[config.mk]
export PLATFORM = ihp-sg13g2
export DESIGN_NAME = gps_sample_packer
export DESIGN_NICKNAME = d
export VERILOG_FILES = /design/src/rtl/gps_bridge_pkg.sv /design/src/rtl/gps_word_out_stage.sv /design/src/rtl/gps_sample_packer.sv
export SDC_FILE = /design/constraint.sdc
export NUM_CORES = 1
export LEC_CHECK = 0
export ABC_AREA = 1
export BUFFER_PORTS_ARGS = -buffer_cell sg13g2_buf_2
export CAP_MARGIN = 10
export CORE_MARGIN = 20
export CORE_UTILIZATION = 30
export CTS_BUF_LIST = sg13g2_buf_2 sg13g2_buf_4 sg13g2_buf_8
export DETAILED_ROUTE_END_ITERATION = 6
export PLACE_DENSITY = 0.6
export SLEW_MARGIN = 20
export SYNTH_ARGS = -nofsm -noshare
export SYNTH_HDL_FRONTEND = slang
export SYNTH_SLANG_ARGS = --single-unit
export TNS_END_PERCENT = 20
[constraint.sdc]
create_clock -name SYNC_CLK_IN -period 2.3 [get_ports SYNC_CLK_IN]
set_input_delay 0.345 -clock SYNC_CLK_IN [delete_from_list [all_inputs] [get_ports SYNC_CLK_IN]]
set_output_delay 0.345 -clock SYNC_CLK_IN [all_outputs]
set_load 0.02 [all_outputs]
[src/rtl/gps_bridge_pkg.sv]
// Shared definitions for the GPS sample bridge: packer states, default sizes, width helper.
// Latency: n/a (types and constants only).
// Backpressure: n/a.
package gps_bridge_pkg;

  typedef enum logic [1:0] {
    ST_IDLE     = 2'd0,
    ST_WAIT_PPS = 2'd1,
    ST_CAPTURE  = 2'd2
  } packer_state_e;

  localparam int DEF_SAMPLE_W         = 2;
  localparam int DEF_SAMPLES_PER_WORD = 8;

  // Bits needed to index 'value' distinct slots (minimum 1).
  function automatic int clog2(input int value);
    int r;
    int v;
    r = 0;
    v = value - 1;
    while (v > 0) begin
      r = r + 1;
      v = v >> 1;
    end
    if (r == 0) r = 1;
    return r;
  endfunction

endpackage

[src/rtl/gps_word_out_stage.sv]
// Output word register with valid/ready handshake and saturating drop counter.
// Latency: a loaded word is visible (valid) the cycle after the load request.
// Backpressure: a word offered while the register is full and not being accepted is dropped and counted.
module gps_word_out_stage #(
  parameter int WORD_W    = 16,
  parameter int OVF_CNT_W = 8
) (
  input  logic                 clk_i,
  input  logic                 rst_i,
  input  logic                 load_req_i,
  input  logic [WORD_W-1:0]    load_word_i,
  input  logic                 load_first_i,
  input  logic                 ready_i,
  input  logic                 ovf_clr_i,
  output logic                 load_ack_o,
  output logic [WORD_W-1:0]    word_o,
  output logic                 first_o,
  output logic                 valid_o,
  output logic [OVF_CNT_W-1:0] ovf_cnt_o
);

  logic [WORD_W-1:0]    word_q;
  logic                 first_q;
  logic                 valid_q;
  logic [OVF_CNT_W-1:0] ovf_q;
  logic                 drop;

  // The register can take a new word when empty or when its current word leaves this cycle.
  assign load_ack_o = load_req_i & (~valid_q | ready_i);
  assign drop       = load_req_i & ~load_ack_o;

  // Output register, valid flag and saturating drop counter.
  always_ff @(posedge clk_i) begin
    if (rst_i) begin
      word_q  <= '0;
      first_q <= 1'b0;
      valid_q <= 1'b0;
      ovf_q   <= '0;
    end else begin
      if (load_ack_o) begin
        word_q  <= load_word_i;
        first_q <= load_first_i;
        valid_q <= 1'b1;
      end else if (valid_q && ready_i) begin
        valid_q <= 1'b0;
      end

      // A clear that coincides with a drop still records that drop.
      if (ovf_clr_i) begin
        ovf_q <= drop ? OVF_CNT_W'(1) : '0;
      end else if (drop && (ovf_q != {OVF_CNT_W{1'b1}})) begin
        ovf_q <= ovf_q + OVF_CNT_W'(1);
      end
    end
  end

  assign word_o    = word_q;
  assign first_o   = first_q;
  assign valid_o   = valid_q;
  assign ovf_cnt_o = ovf_q;

endmodule

[src/rtl/gps_sample_packer.sv]
// Packs sign/magnitude GPS samples into host words, aligned to PPS, with a valid/ready output.
// Latency: a word is valid one cycle after its completing sample strobe.
// Backpressure: completed words that cannot be loaded are dropped and counted (saturating).
module gps_sample_packer
  import gps_bridge_pkg::*;
#(
  parameter int SAMPLE_W         = DEF_SAMPLE_W,
  parameter int SAMPLES_PER_WORD = DEF_SAMPLES_PER_WORD,
  parameter int OVF_CNT_W        = 8
) (
  input  logic                                 SYNC_CLK_IN,
  input  logic                                 RESET_IN,
  input  logic                                 ENABLE_IN,
  input  logic                                 PPS_STROBE_IN,
  input  logic                                 SAMPLE_STROBE_IN,
  input  logic [SAMPLE_W-1:0]                  SAMPLE_DATA_IN,
  output logic [SAMPLE_W*SAMPLES_PER_WORD-1:0] WORD_OUT,
  output logic                                 WORD_FIRST_OUT,
  output logic                                 WORD_VALID_OUT,
  input  logic                                 WORD_READY_IN,
  input  logic                                 OVERFLOW_CLR_IN,
  output logic [OVF_CNT_W-1:0]                 OVERFLOW_CNT_OUT,
  output logic                                 BUSY_OUT
);

  localparam int WORD_W = SAMPLE_W * SAMPLES_PER_WORD;
  localparam int SLOT_W = clog2(SAMPLES_PER_WORD);
  localparam logic [SLOT_W-1:0] LAST_SLOT = SLOT_W'(SAMPLES_PER_WORD - 1);

  packer_state_e       state_q;
  logic [SLOT_W-1:0]   slot_q;
  logic [WORD_W-1:0]   shreg_q;
  logic                first_q;

  logic [WORD_W-1:0]   word_cmb;
  logic                load_req;
  logic                load_ack;

  // Current partial word with this cycle's sample dropped into its slot; also the completed word.
  always_comb begin
    word_cmb = shreg_q;
    word_cmb[slot_q*SAMPLE_W +: SAMPLE_W] = SAMPLE_DATA_IN;
  end

  // A word completes on a strobe at the last slot, unless PPS realigns in the same cycle.
  assign load_req = ENABLE_IN && (state_q == ST_CAPTURE) && !PPS_STROBE_IN &&
                    SAMPLE_STROBE_IN && (slot_q == LAST_SLOT);

  // Packer FSM: arming, PPS alignment, slot sequencing and first-word flag.
  always_ff @(posedge SYNC_CLK_IN) begin
    if (RESET_IN) begin
      state_q <= ST_IDLE;
      slot_q  <= '0;
      shreg_q <= '0;
      first_q <= 1'b0;
    end else if (!ENABLE_IN) begin
      state_q <= ST_IDLE;
      slot_q  <= '0;
      shreg_q <= '0;
      first_q <= 1'b0;
    end else if (state_q == ST_IDLE) begin
      state_q <= ST_WAIT_PPS;
    end else if (PPS_STROBE_IN) begin
      // Align (or realign): drop any partial word, a coincident sample becomes slot 0.
      state_q <= ST_CAPTURE;
      first_q <= 1'b1;
      shreg_q <= '0;
      if (SAMPLE_STROBE_IN) begin
        shreg_q[SAMPLE_W-1:0] <= SAMPLE_DATA_IN;
        slot_q                <= SLOT_W'(1);
      end else begin
        slot_q <= '0;
      end
    end else if ((state_q == ST_CAPTURE) && SAMPLE_STROBE_IN) begin
      if (slot_q == LAST_SLOT) begin
        slot_q  <= '0;
        shreg_q <= '0;
        // The first flag survives a dropped word so the next delivered word carries it.
        if (load_ack) first_q <= 1'b0;
      end else begin
        shreg_q <= word_cmb;
        slot_q  <= slot_q + SLOT_W'(1);
      end
    end
  end

  gps_word_out_stage #(
    .WORD_W    (WORD_W),
    .OVF_CNT_W (OVF_CNT_W)
  ) u_out_stage (
    .clk_i        (SYNC_CLK_IN),
    .rst_i        (RESET_IN),
    .load_req_i   (load_req),
    .load_word_i  (word_cmb),
    .load_first_i (first_q),
    .ready_i      (WORD_READY_IN),
    .ovf_clr_i    (OVERFLOW_CLR_IN),
    .load_ack_o   (load_ack),
    .word_o       (WORD_OUT),
    .first_o      (WORD_FIRST_OUT),
    .valid_o      (WORD_VALID_OUT),
    .ovf_cnt_o    (OVERFLOW_CNT_OUT)
  );

  assign BUSY_OUT = (state_q != ST_IDLE);

endmodule

==> summary.md, run 1 <==
| Metric | Value |
|---|---|
| RSZ-0062 raised after global routing | false |
| Post-layout minimum cycle time | 1499 ps |
| Final hold violation count | 0 |
| DR WL Metal4 | between 70 and 80 microns |
| Cell count after synthesis | 292 |
| Worst EP arrival | approximately 1600 ps |
| Worst-Skew Late Latency | ~230 ps |
| Worst EP required | 2400 ps |
| Ant. Diodes | 0 |
| Fmax | 667.1 MHz |
| Fin crit share | 0.6518 |
| Setup ws final | around 800 ps |
| Clock buffer count from CTS | 9 |
| Buffer depth of the longest clock path | 2 |
| Max-fanout violation count | 0 |
| Status | completed |
| CTS Hold Bufs | 0 |
| Dominant cells by area after synthesis | dfrbpq_1, nand2_1, a21oi_1, o21ai_1, inv_1 |
| Via Count | 2,063 |
| Tapcell count | 0 |
| Min-delay src | RESET_IN |
| Seq/Total Area, Yosys | 0.5448 |
| Total power | 0.001522 W |
| Synth Register Bits | 48 |
| Buffers added on ports | 35 |
| Die width | 160.0 microns |
| DRT Metal2 WL | 4.201 mm |
| Drt first-iter violations | between 80 and 90 |
| Setup TNS | 0 ps |
| Nets@finish | ~400 |
| Max-Cap Viols | 0 |
| Xor/xnor cell area share of the yosys netlist | 0 |
| Vias per cell | about 5.4 |
| Peak supply drop | 4.476 mV |
| Critical Path Source Type | register |
| Top-area cell type share of the netlist area | 0.5448 |
| Largest area contributor in the netlist | dfrbpq_1 |
| Hold WC Path Type | in -> reg |
| Global Route Usage Sum | 0.04290 |
| Critical path capture point type | register |
| Pwr dens | about 300 nW/um^2 |
| CTS sink cnt | between 40 and 50 |
| Number of routed nets with antenna violations | 0 |
| Area Growth Syn to Fin | 17.99% |
| Reg2Reg Launch Point | slot_q[1]$_SDFFE_PP0P_ |
| Dpl hpwl | 6.026 mm |
| Die ar. | 25,580 sq um |
| DP Cell Count | 375 |
| Syn avg cell area | roughly 15 sq um |
| DIE HEIGHT | 160.0 microns |
| Fraction of final layout cells sized beyond drive strength 1 | 0.1432 |
| Setup bufs post-CTS | 0 |
| Worst-path clk slew | roughly 50 ps |
| Initial antenna violation count | 0 |
| Post-cts resize count | 0 |
| Leakage | 565.3 nW |
| Place WS | between 600 and 700 ps |
| Final wirelength | 7.671 mm |
| Fillers | around 940 |
| CORE AREA | around 14,000 sq um |
| Setup slack, reg-to-reg | roughly 800 ps |
| Final setup violation count | 0 |
| Root Buffer | buf_4 |
| Path type of the worst setup path | reg -> reg |
| H-tree depth | 3 |
| First-pass GRT wire length | 12.59 mm |
| Rel. slew slack | 0.7926 |
| Least-Margin Pin Slew | 520.0 ps |
| I/O Pins | 36 |
| Finished Layout Cells | 384 |
| Starting density of the core | 0.3082 |
| Ys Warns | 1 |
| Layout Skew | 5.689 ps |
| Number of global-route vias before repair | 2,098 |
| Largest family of logic cells by synthesized area | compound AO/OA/AOI/OAI gates |
| Grt ovf | 0 |
| TritonRoute pass-1 iters | 4 |
| Netlist cell types | 22 |
| Metal3 wire len | 3.391 mm |
| Max FO, Critical Path | 8 |
| CTS tree | done |
| Complex-gate fraction of the synthesized area | 0.1904 |
| FP Rows | 31 |
| Pins over their slew limit | 0 |
| Simple-Gate Fraction of Synth Area | 0.1875 |
| WL per Instance | roughly 20 microns |
| Post-Synthesis Cell Area | 4316 sq um |
| Critical path startpoint | slot_q[1]$_SDFFE_PP0P_ |
| Largest net degree at the start of global routing | 9 |
| Worst-case hold slack | 269.6 ps |
| Placer Congestion | roughly 0.48 |
| Multiplexer area fraction after synthesis | 0 |
| Remaining DRCs | 0 |
cells in the final DEF (no fill, tap or decap):
cell type,count
a21oi_1,49
dfrbpq_1,48
inv_4,1
buf_4,9
a21oi_2,1
o21ai_1,40
nand4_1,1
inv_2,2
nand3_1,10
nor2_2,1
buf_2,35
nand2_1,63
nor2_1,12
nand2b_1,3
buf_1,9
nor2b_1,3
nand3b_1,1
nand2_2,4
tiehi,48
nor3_2,2
nor3_1,1
inv_1,41
path summary, 6_finish.rpt:
| path | endpoint | depth (start not counted) |
|---|---|---|
| min reg2reg | shreg_q[14]$_SDFFE_PP0P_ | 1 |
| max | u_out_stage.word_o[3]$_SDFFE_PP0P_ | 9 |
| min | u_out_stage.valid_o$_SDFFE_PP0P_ | 2 |
| max reg2reg | u_out_stage.word_o[3]$_SDFFE_PP0P_ | 9 |
cell families after synthesis:
kind of cell,after synthesis
and+or+nand+nor,101
AOI/OAI and AO/OA,90
buffers and inverters,52
DFF,48
other,1
through the flow:
step	utilization	instance area, sq um
6_report	0.3636	5093
5_1_grt	0.3636	5093
4_1_cts	0.3636	5093
3_5_place_dp	0.3543	4962
3_3_place_gp	0.3543	4962
2_1_floorplan	-	4658
sequential cells by signal (all words and copies together) (netlist names):
register and count:
u_out_stage.ovf_cnt_o 8, first_q 1, u_out_stage.first_o 1, u_out_stage.valid_o 1, shreg_q 16, slot_q 3, u_out_stage.word_o 16, state_q 2
synth_stat cells, drive strengths merged:
master / number
nor3: 3
nand3: 10
inv: 44
a21oi: 50
nor2: 13
buf: 8
nand2b: 3
nand2: 67
nor2b: 3
nand4: 1
nand3b: 1
dfrbpq: 48
tiehi: 1
o21ai: 40
routing by layer:
layer | vias to the layer above | global-route usage | share of wire
Metal2 | 915 | 0.1101 | 0.55
Metal1 | 1127 | - | -
Metal3 | 21 | 0.06661 | 0.44
Metal4 | 0 | 0 | 0.010
Metal5 | - | 0 | 0
critical path: stages, from the launching register on:
cell      delay, ps
dfrbpq_1        250
nand2_2         100
inv_4            40
nand2_2          80
inv_2            60
nand3_1         160
nand2b_1        240
buf_1           180
buf_1           170
a21oi_1         100
report_power, final:
| part | internal, W | total (W) | switching [W] |
|---|---|---|---|
| Sequential | 0.00113 | 0.00114 | 0.00000344 |
| Clock | 0.000144 | 0.000323 | 0.000179 |
| Combinational | 0.0000167 | 0.0000634 | 0.0000466 |
| Total | 0.00129 | 0.00152 | 0.000229 |
area by class of cell:
class,instances,area (sq um),share of cell area
clock buffers,9,130.6,0.02565
inverters,44,248.6,0.04881
multi-input cells,191,1631,0.3203
flip-flops and latches,48,2351,0.4617
tie cells,48,348.4,0.06840
repair buffers,44,382.8,0.07517
Power figures use the tool's default switching activity.
==> inputs of run 2 (changes only) <==
==> constraint.sdc (replaced) <==
create_clock -name SYNC_CLK_IN -period 1.5 [get_ports SYNC_CLK_IN]
set_input_delay 0.225 -clock SYNC_CLK_IN [delete_from_list [all_inputs] [get_ports SYNC_CLK_IN]]
set_output_delay 0.225 -clock SYNC_CLK_IN [all_outputs]
set_load 0.02 [all_outputs]
==> run 2 against run 1 <==
Net effect:
- utilization increased by 0.32 points
- via count rose by 1.2%
- power is 54% higher
- clock skew is 1.8 ps higher
- clock-buffer cell count did not move
- combinational power rose by 56%
- hold slack got worse by 130 ps
- critical path depth stayed put
- largest cell class unchanged
==> summary.md, run 2 (synthesized netlist as in run 1, its figures left out) <==
| Metric | Value |
|---|---|
| WL per Instance | 19.96 microns |
| Tapcell count | 0 |
| Post-layout minimum cycle time | ~1300 ps |
| Pins over their slew limit | 0 |
| CTS Hold Bufs | 0 |
| Die ar. | 25,580 sq um |
| Fin crit share | 0.8678 |
| Area Growth Syn to Fin | 19.04% |
| Dpl hpwl | around 6 mm |
| DP Cell Count | ~380 |
| Largest net degree at the start of global routing | 9 |
| Family with the most delay on the worst path | simple AND/OR/NAND/NOR gates |
| CP endpoint | u_out_stage.word_o[2]$_SDFFE_PP0P_ |
| Status | completed |
| Stages on the worst setup path | 9 |
| Critical path startpoint | slot_q[1]$_SDFFE_PP0P_ |
| Finished Layout Cells | between 300 and 400 |
| Worst EP arrival | 1410 ps |
| Number of global-route vias before repair | 2,186 |
| Peak supply drop | 4.665 mV |
| Worst-path clk slew | 50 ps |
| Most common cell after layout, fill and taps aside | nand2_1 |
| Area after DPL | about 5000 sq um |
| Final wirelength | 7.785 mm |
| Fillers | 943 |
| Worst-Skew Late Latency | 240 ps |
| FF-to-FF End | u_out_stage.word_o[2]$_SDFFE_PP0P_ |
| Die width | 160.0 microns |
| Setup ws final | 198.4 ps |
| Grt ovf | 0 |
| Reg2reg path depth | 9 |
| Buffer depth of the longest clock path | 2 |
| Setup slack, reg-to-reg | about 200 ps |
| Root Buffer | buf_4 |
| CTS sink cnt | 48 |
| Critical path capture point type | register |
| H-tree depth | 3 |
| CORE AREA | 14,010 sq um |
| Setup bufs post-CTS | 0 |
| Vias per cell | 5.354 |
| Starting density of the core | 0.3082 |
| Clock buffer count from CTS | 9 |
| Leakage | 562.5 nW |
| CTS tree | done |
| Post-cts resize count | 0 |
| Setup TNS | 0 ps |
| Remaining DRCs | 0 |
| Initial antenna violation count | 0 |
| Worst EP required | approximately 1600 ps |
| Fmax | 768.3 MHz |
| Number of routed nets with antenna violations | 0 |
| Layout Skew | about 7.5 ps |
| First-pass GRT wire length | 12.74 mm |
| Worst path max stage delay | 240 ps |
| DIE HEIGHT | 160.0 microns |
| Buffers added on ports | 35 |
| Critical Path Source Type | register |
| Final hold violation count | 0 |
| Place WS | 170.7 ps |
| Hold WC Path Type | in -> reg |
| Final Cell Area | ~5100 sq um |
| Max FO, Critical Path | 8 |
| Final setup violation count | 0 |
| Fraction of final layout cells sized beyond drive strength 1 | 0.1436 |
| Reg2Reg Launch Point | slot_q[1]$_SDFFE_PP0P_ |
| FP Rows | 31 |
| Pwr dens | around 460 nW/um^2 |
| Nets@finish | 401 |
| Critical-path top delay cell | dfrbpq_1 |
| Ant. Diodes | 0 |
| Max-Cap Viols | 0 |
| RSZ-0062 raised after global routing | false |
| Least-Margin Pin Slew | 294.5 ps |
| Global Route Usage Sum | 0.04390 |
| CP Buf/Inv Count | 4 |
| Path type of the worst setup path | reg -> reg |
| Critical path cell sequence | nand2_2, inv_4, nand2_2, inv_2, nand3_1, nand2b_1, buf_1, buf_1, a21oi_1 |
| Max-fanout violation count | 0 |
| Rel. slew slack | 0.8825 |
| Most frequent cells in the layout | nand2_1, a21oi_1, dfrbpq_1, tiehi, inv_1 |
| Placer Congestion | 0.4747 |
| Drt first-iter violations | 134 |
| TritonRoute pass-1 iters | 4 |
| I/O Pins | 36 |
| Via Count | 2,088 |
## run 2: cell types whose count changed in the layout (fill, tap and decap cells not counted)
| cell | delta |
|---|---|
| buf_1 | +5 |
| buf_2 | +1 |
## run 2: worst min path at each step
stage	from	endpoint	slack, ps	depth (start not counted)
floorplan	shreg_q[14]$_SDFFE_PP0P_	shreg_q[14]$_SDFFE_PP0P_	260	1
global placement	shreg_q[14]$_SDFFE_PP0P_	shreg_q[14]$_SDFFE_PP0P_	270	1
detailed placement	shreg_q[14]$_SDFFE_PP0P_	shreg_q[14]$_SDFFE_PP0P_	270	1
CTS	RESET_IN	u_out_stage.ovf_cnt_o[0]$_SDFFE_PP0P_	130	2
global route	RESET_IN	u_out_stage.ovf_cnt_o[0]$_SDFFE_PP0P_	110	2
finish	RESET_IN	u_out_stage.ovf_cnt_o[0]$_SDFFE_PP0P_	140	2
## run 2: power by group
part | switching (W) | internal [W]
Sequential | 0.00000551 | 0.00174
Combinational | 0.0000718 | 0.0000269
Clock | 0.000276 | 0.000221
## run 2: metrics by stage
step                  util  power (W)  hold slack, ps
floorplan                -   0.001828           257.6
global placement    0.3576   0.001863           273.6
detailed placement  0.3576   0.001863           270.4
CTS                 0.3669   0.002359           130.7
global route        0.3669   0.002418           114.8
finish              0.3669   0.002338           142.5
## run 2: final cells by class
cell class,instances,area [sq um],share of cell area
tie,48,348.4,0.06780
sequential,48,2351,0.4576
multi-input combinational,191,1631,0.3174
inverter,44,248.6,0.04838
clock buffer,9,130.6,0.02542
timing repair buffer,50,428.2,0.08333
## run 2: layer usage
layer / part of all wire / track usage / up-vias / wire, microns
Metal4: 0.021 / 0.0003529 / 2 / 161
Metal2: 0.51 / 0.1062 / 921 / 3976
Metal3: 0.47 / 0.07283 / 33 / 3642
Metal1: - / - / 1132 / -
Metal5: 0.00051 / 0 / - / 4
==> inputs of run 3 (changes only) <==
--- a/config.mk
+++ b/config.mk
@@ -12,6 +12,7 @@
 export CORE_UTILIZATION = 30
 export CTS_BUF_LIST = sg13g2_buf_2 sg13g2_buf_4 sg13g2_buf_8
 export DETAILED_ROUTE_END_ITERATION = 6
+export GPL_ROUTABILITY_DRIVEN = 0
 export PLACE_DENSITY = 0.6
 export SLEW_MARGIN = 20
 export SYNTH_ARGS = -nofsm -noshare
==> constraint.sdc (replaced) <==
create_clock -name SYNC_CLK_IN -period 1.4 [get_ports SYNC_CLK_IN]
set_input_delay 0.21 -clock SYNC_CLK_IN [delete_from_list [all_inputs] [get_ports SYNC_CLK_IN]]
set_output_delay 0.21 -clock SYNC_CLK_IN [all_outputs]
set_load 0.02 [all_outputs]
==> run 3 against run 2 <==
Net effect:
- sequential power increased by 7%
- worst setup slack got worse by 63 ps
- non-clock buffer count rose by 4
- hold slack worse by 12 ps
- clock-buffer cell count unchanged
- register-to-register slack got worse by 60 ps
- largest power group unchanged
==> summary.md, run 3 (synthesized netlist as in run 1, its figures left out) <==
| Metric | Value |
|---|---|
| Status | completed |
| Top sig layer | Metal5 |
| Buffer depth of the longest clock path | 2 |
| Ant. Diodes | 0 |
| CORE AREA | 14,010 sq um |
| Die ar. | 25,580 sq um |
| Max FO, Critical Path | 7 |
| Dpl hpwl | 6.198 mm |
| Post-layout minimum cycle time | 1264 ps |
| Reg area | 2351 sq um |
| Critical Path Source Type | register |
| Tapcell count | 0 |
| Critical path capture point type | register |
| Pins over their slew limit | 0 |
| Number of routed nets with antenna violations | 0 |
| Worst-Skew Late Latency | 240 ps |
| Worst-path clk slew | approximately 50 ps |
| DIE HEIGHT | 160.0 microns |
| Initial antenna violation count | 0 |
| Nets@finish | 405 |
| Remaining DRCs | 0 |
| Drt first-iter violations | approximately 110 |
| Setup bufs post-CTS | 0 |
| Most common cell after layout, fill and taps aside | nand2_1 |
| Max-fanout violation count | 0 |
| Worst EP required | 1510 ps |
| Path type of the worst setup path | reg -> reg |
| RSZ-0062 raised after global routing | false |
| Multi-input logic area | 1631 sq um |
| Max-Cap Viols | 0 |
| DR WL Metal4 | 165 microns |
| Final setup violation count | 0 |
| Clock buffer count from CTS | 9 |
| Finished Layout Cells | 394 |
| DP Cell Count | 385 |
| CTS sink cnt | 48 |
| Rel. slew slack | 0.9121 |
| Fin crit share | 0.9032 |
| Via Count | 2,155 |
| CTS Hold Bufs | 0 |
| Area Growth Syn to Fin | 20.51% |
| CTS tree | done |
| First-pass GRT wire length | 12.71 mm |
| Largest net degree at the start of global routing | 9 |
| Peak supply drop | 4.564 mV |
| FP Rows | 31 |
| TritonRoute pass-1 iters | 4 |
| Most frequent cells in the layout | nand2_1, a21oi_1, dfrbpq_1, tiehi, inv_1 |
| Grt ovf | 0 |
| Number of global-route vias before repair | around 2,100 |
| Root Buffer | buf_4 |
| Fillers | 922 |
| Starting density of the core | 0.3082 |
| Final wirelength | 7.867 mm |
| Die width | 160.0 microns |
| Metal3 wire len | 3.619 mm |
| I/O Pins | 36 |
| Buffers added on ports | 35 |
| Post-cts resize count | 0 |
| Total power | roughly 0.0025 W |
| WL per Instance | 19.97 microns |
| Vias per cell | 5.470 |
| H-tree depth | 3 |
| Setup TNS | 0 ps |
| Final hold violation count | 0 |
| DRT Metal2 WL | 4.077 mm |
| Worst EP arrival | 1380 ps |
| Fraction of final layout cells sized beyond drive strength 1 | 0.1497 |
| Fmax | approximately 790 MHz |
| Hold WC Path Type | in -> reg |
| Layout Skew | 6.684 ps |
| Leakage | 563.9 nW |
| Pwr dens | 483.3 nW/um^2 |
| Global Route Usage Sum | 0.04405 |
| Least-Margin Pin Slew | 220.3 ps |
## run 3: cell types whose count changed in the layout (fill, tap and decap cells not counted)
cell,change
buf_1,+1
buf_2,+1
buf_8,+2
## run 3: routing by layer
| layer | up-vias | global-route usage |
|---|---|---|
| Metal5 | - | 0 |
| Metal4 | 2 | 0 |
| Metal3 | 36 | 0.06959 |
| Metal2 | 974 | 0.1115 |
| Metal1 | 1143 | - |
## run 3: final cells by class
cell class,instances,area share
Timing Repair Buffer,54,0.09452
Tie cell,48,0.06697
Inverter,44,0.04779
Clock buffer,9,0.02511
Multi-Input combinational cell,191,0.3136
Sequential cell,48,0.4520
## run 3: power breakdown
| group | total [W] | switching, W | internal, W |
|---|---|---|---|
| Clock | 0.000541 | 0.000303 | 0.000237 |
| Sequential | 0.00186 | 0.00000472 | 0.00186 |
| Combinational | 0.000109 | 0.0000786 | 0.0000300 |
| Total | 0.00251 | 0.000387 | 0.00213 |
## run 3: critical path, cell delays in order, from the launching register on
cell,delay (ps)
dfrbpq_1,200
inv_1,50
nand3_1,130
nor2_1,80
nand3_1,90
buf_1,110
nor2_2,90
nand2_2,130
nand2_2,110
nand2_1,90
a21oi_2,60
## run 3: path summary, 6_finish.rpt
| check | startpoint | depth (start not counted) | slack, ps | to |
|---|---|---|---|---|
| worst max register to register | state_q[0]$_SDFFE_PP0P_ | 10 | 140 | u_out_stage.ovf_cnt_o[6]$_SDFFE_PP0P_ |
| worst min-delay path | RESET_IN | 2 | 130 | u_out_stage.ovf_cnt_o[0]$_SDFFE_PP0P_ |
| worst min register to register | shreg_q[15]$_SDFFE_PP0P_ | 1 | 280 | shreg_q[15]$_SDFFE_PP0P_ |
| worst max-delay path | state_q[0]$_SDFFE_PP0P_ | 10 | 140 | u_out_stage.ovf_cnt_o[6]$_SDFFE_PP0P_ |
## run 3: through the flow
stage | instance area (sq um) | setup slack, ps | utilization | hold slack, ps
6_report | 5202 | 135.5 | 0.3714 | 131.0
5_1_grt | 5202 | 17.08 | 0.3714 | 117.0
4_1_cts | 5202 | 134.3 | 0.3714 | 121.2
3_5_place_dp | 5071 | 98.40 | 0.3621 | 271.2
3_3_place_gp | 5071 | 111.3 | 0.3621 | 270.8
2_1_floorplan | 4658 | 302.0 | - | 257.6
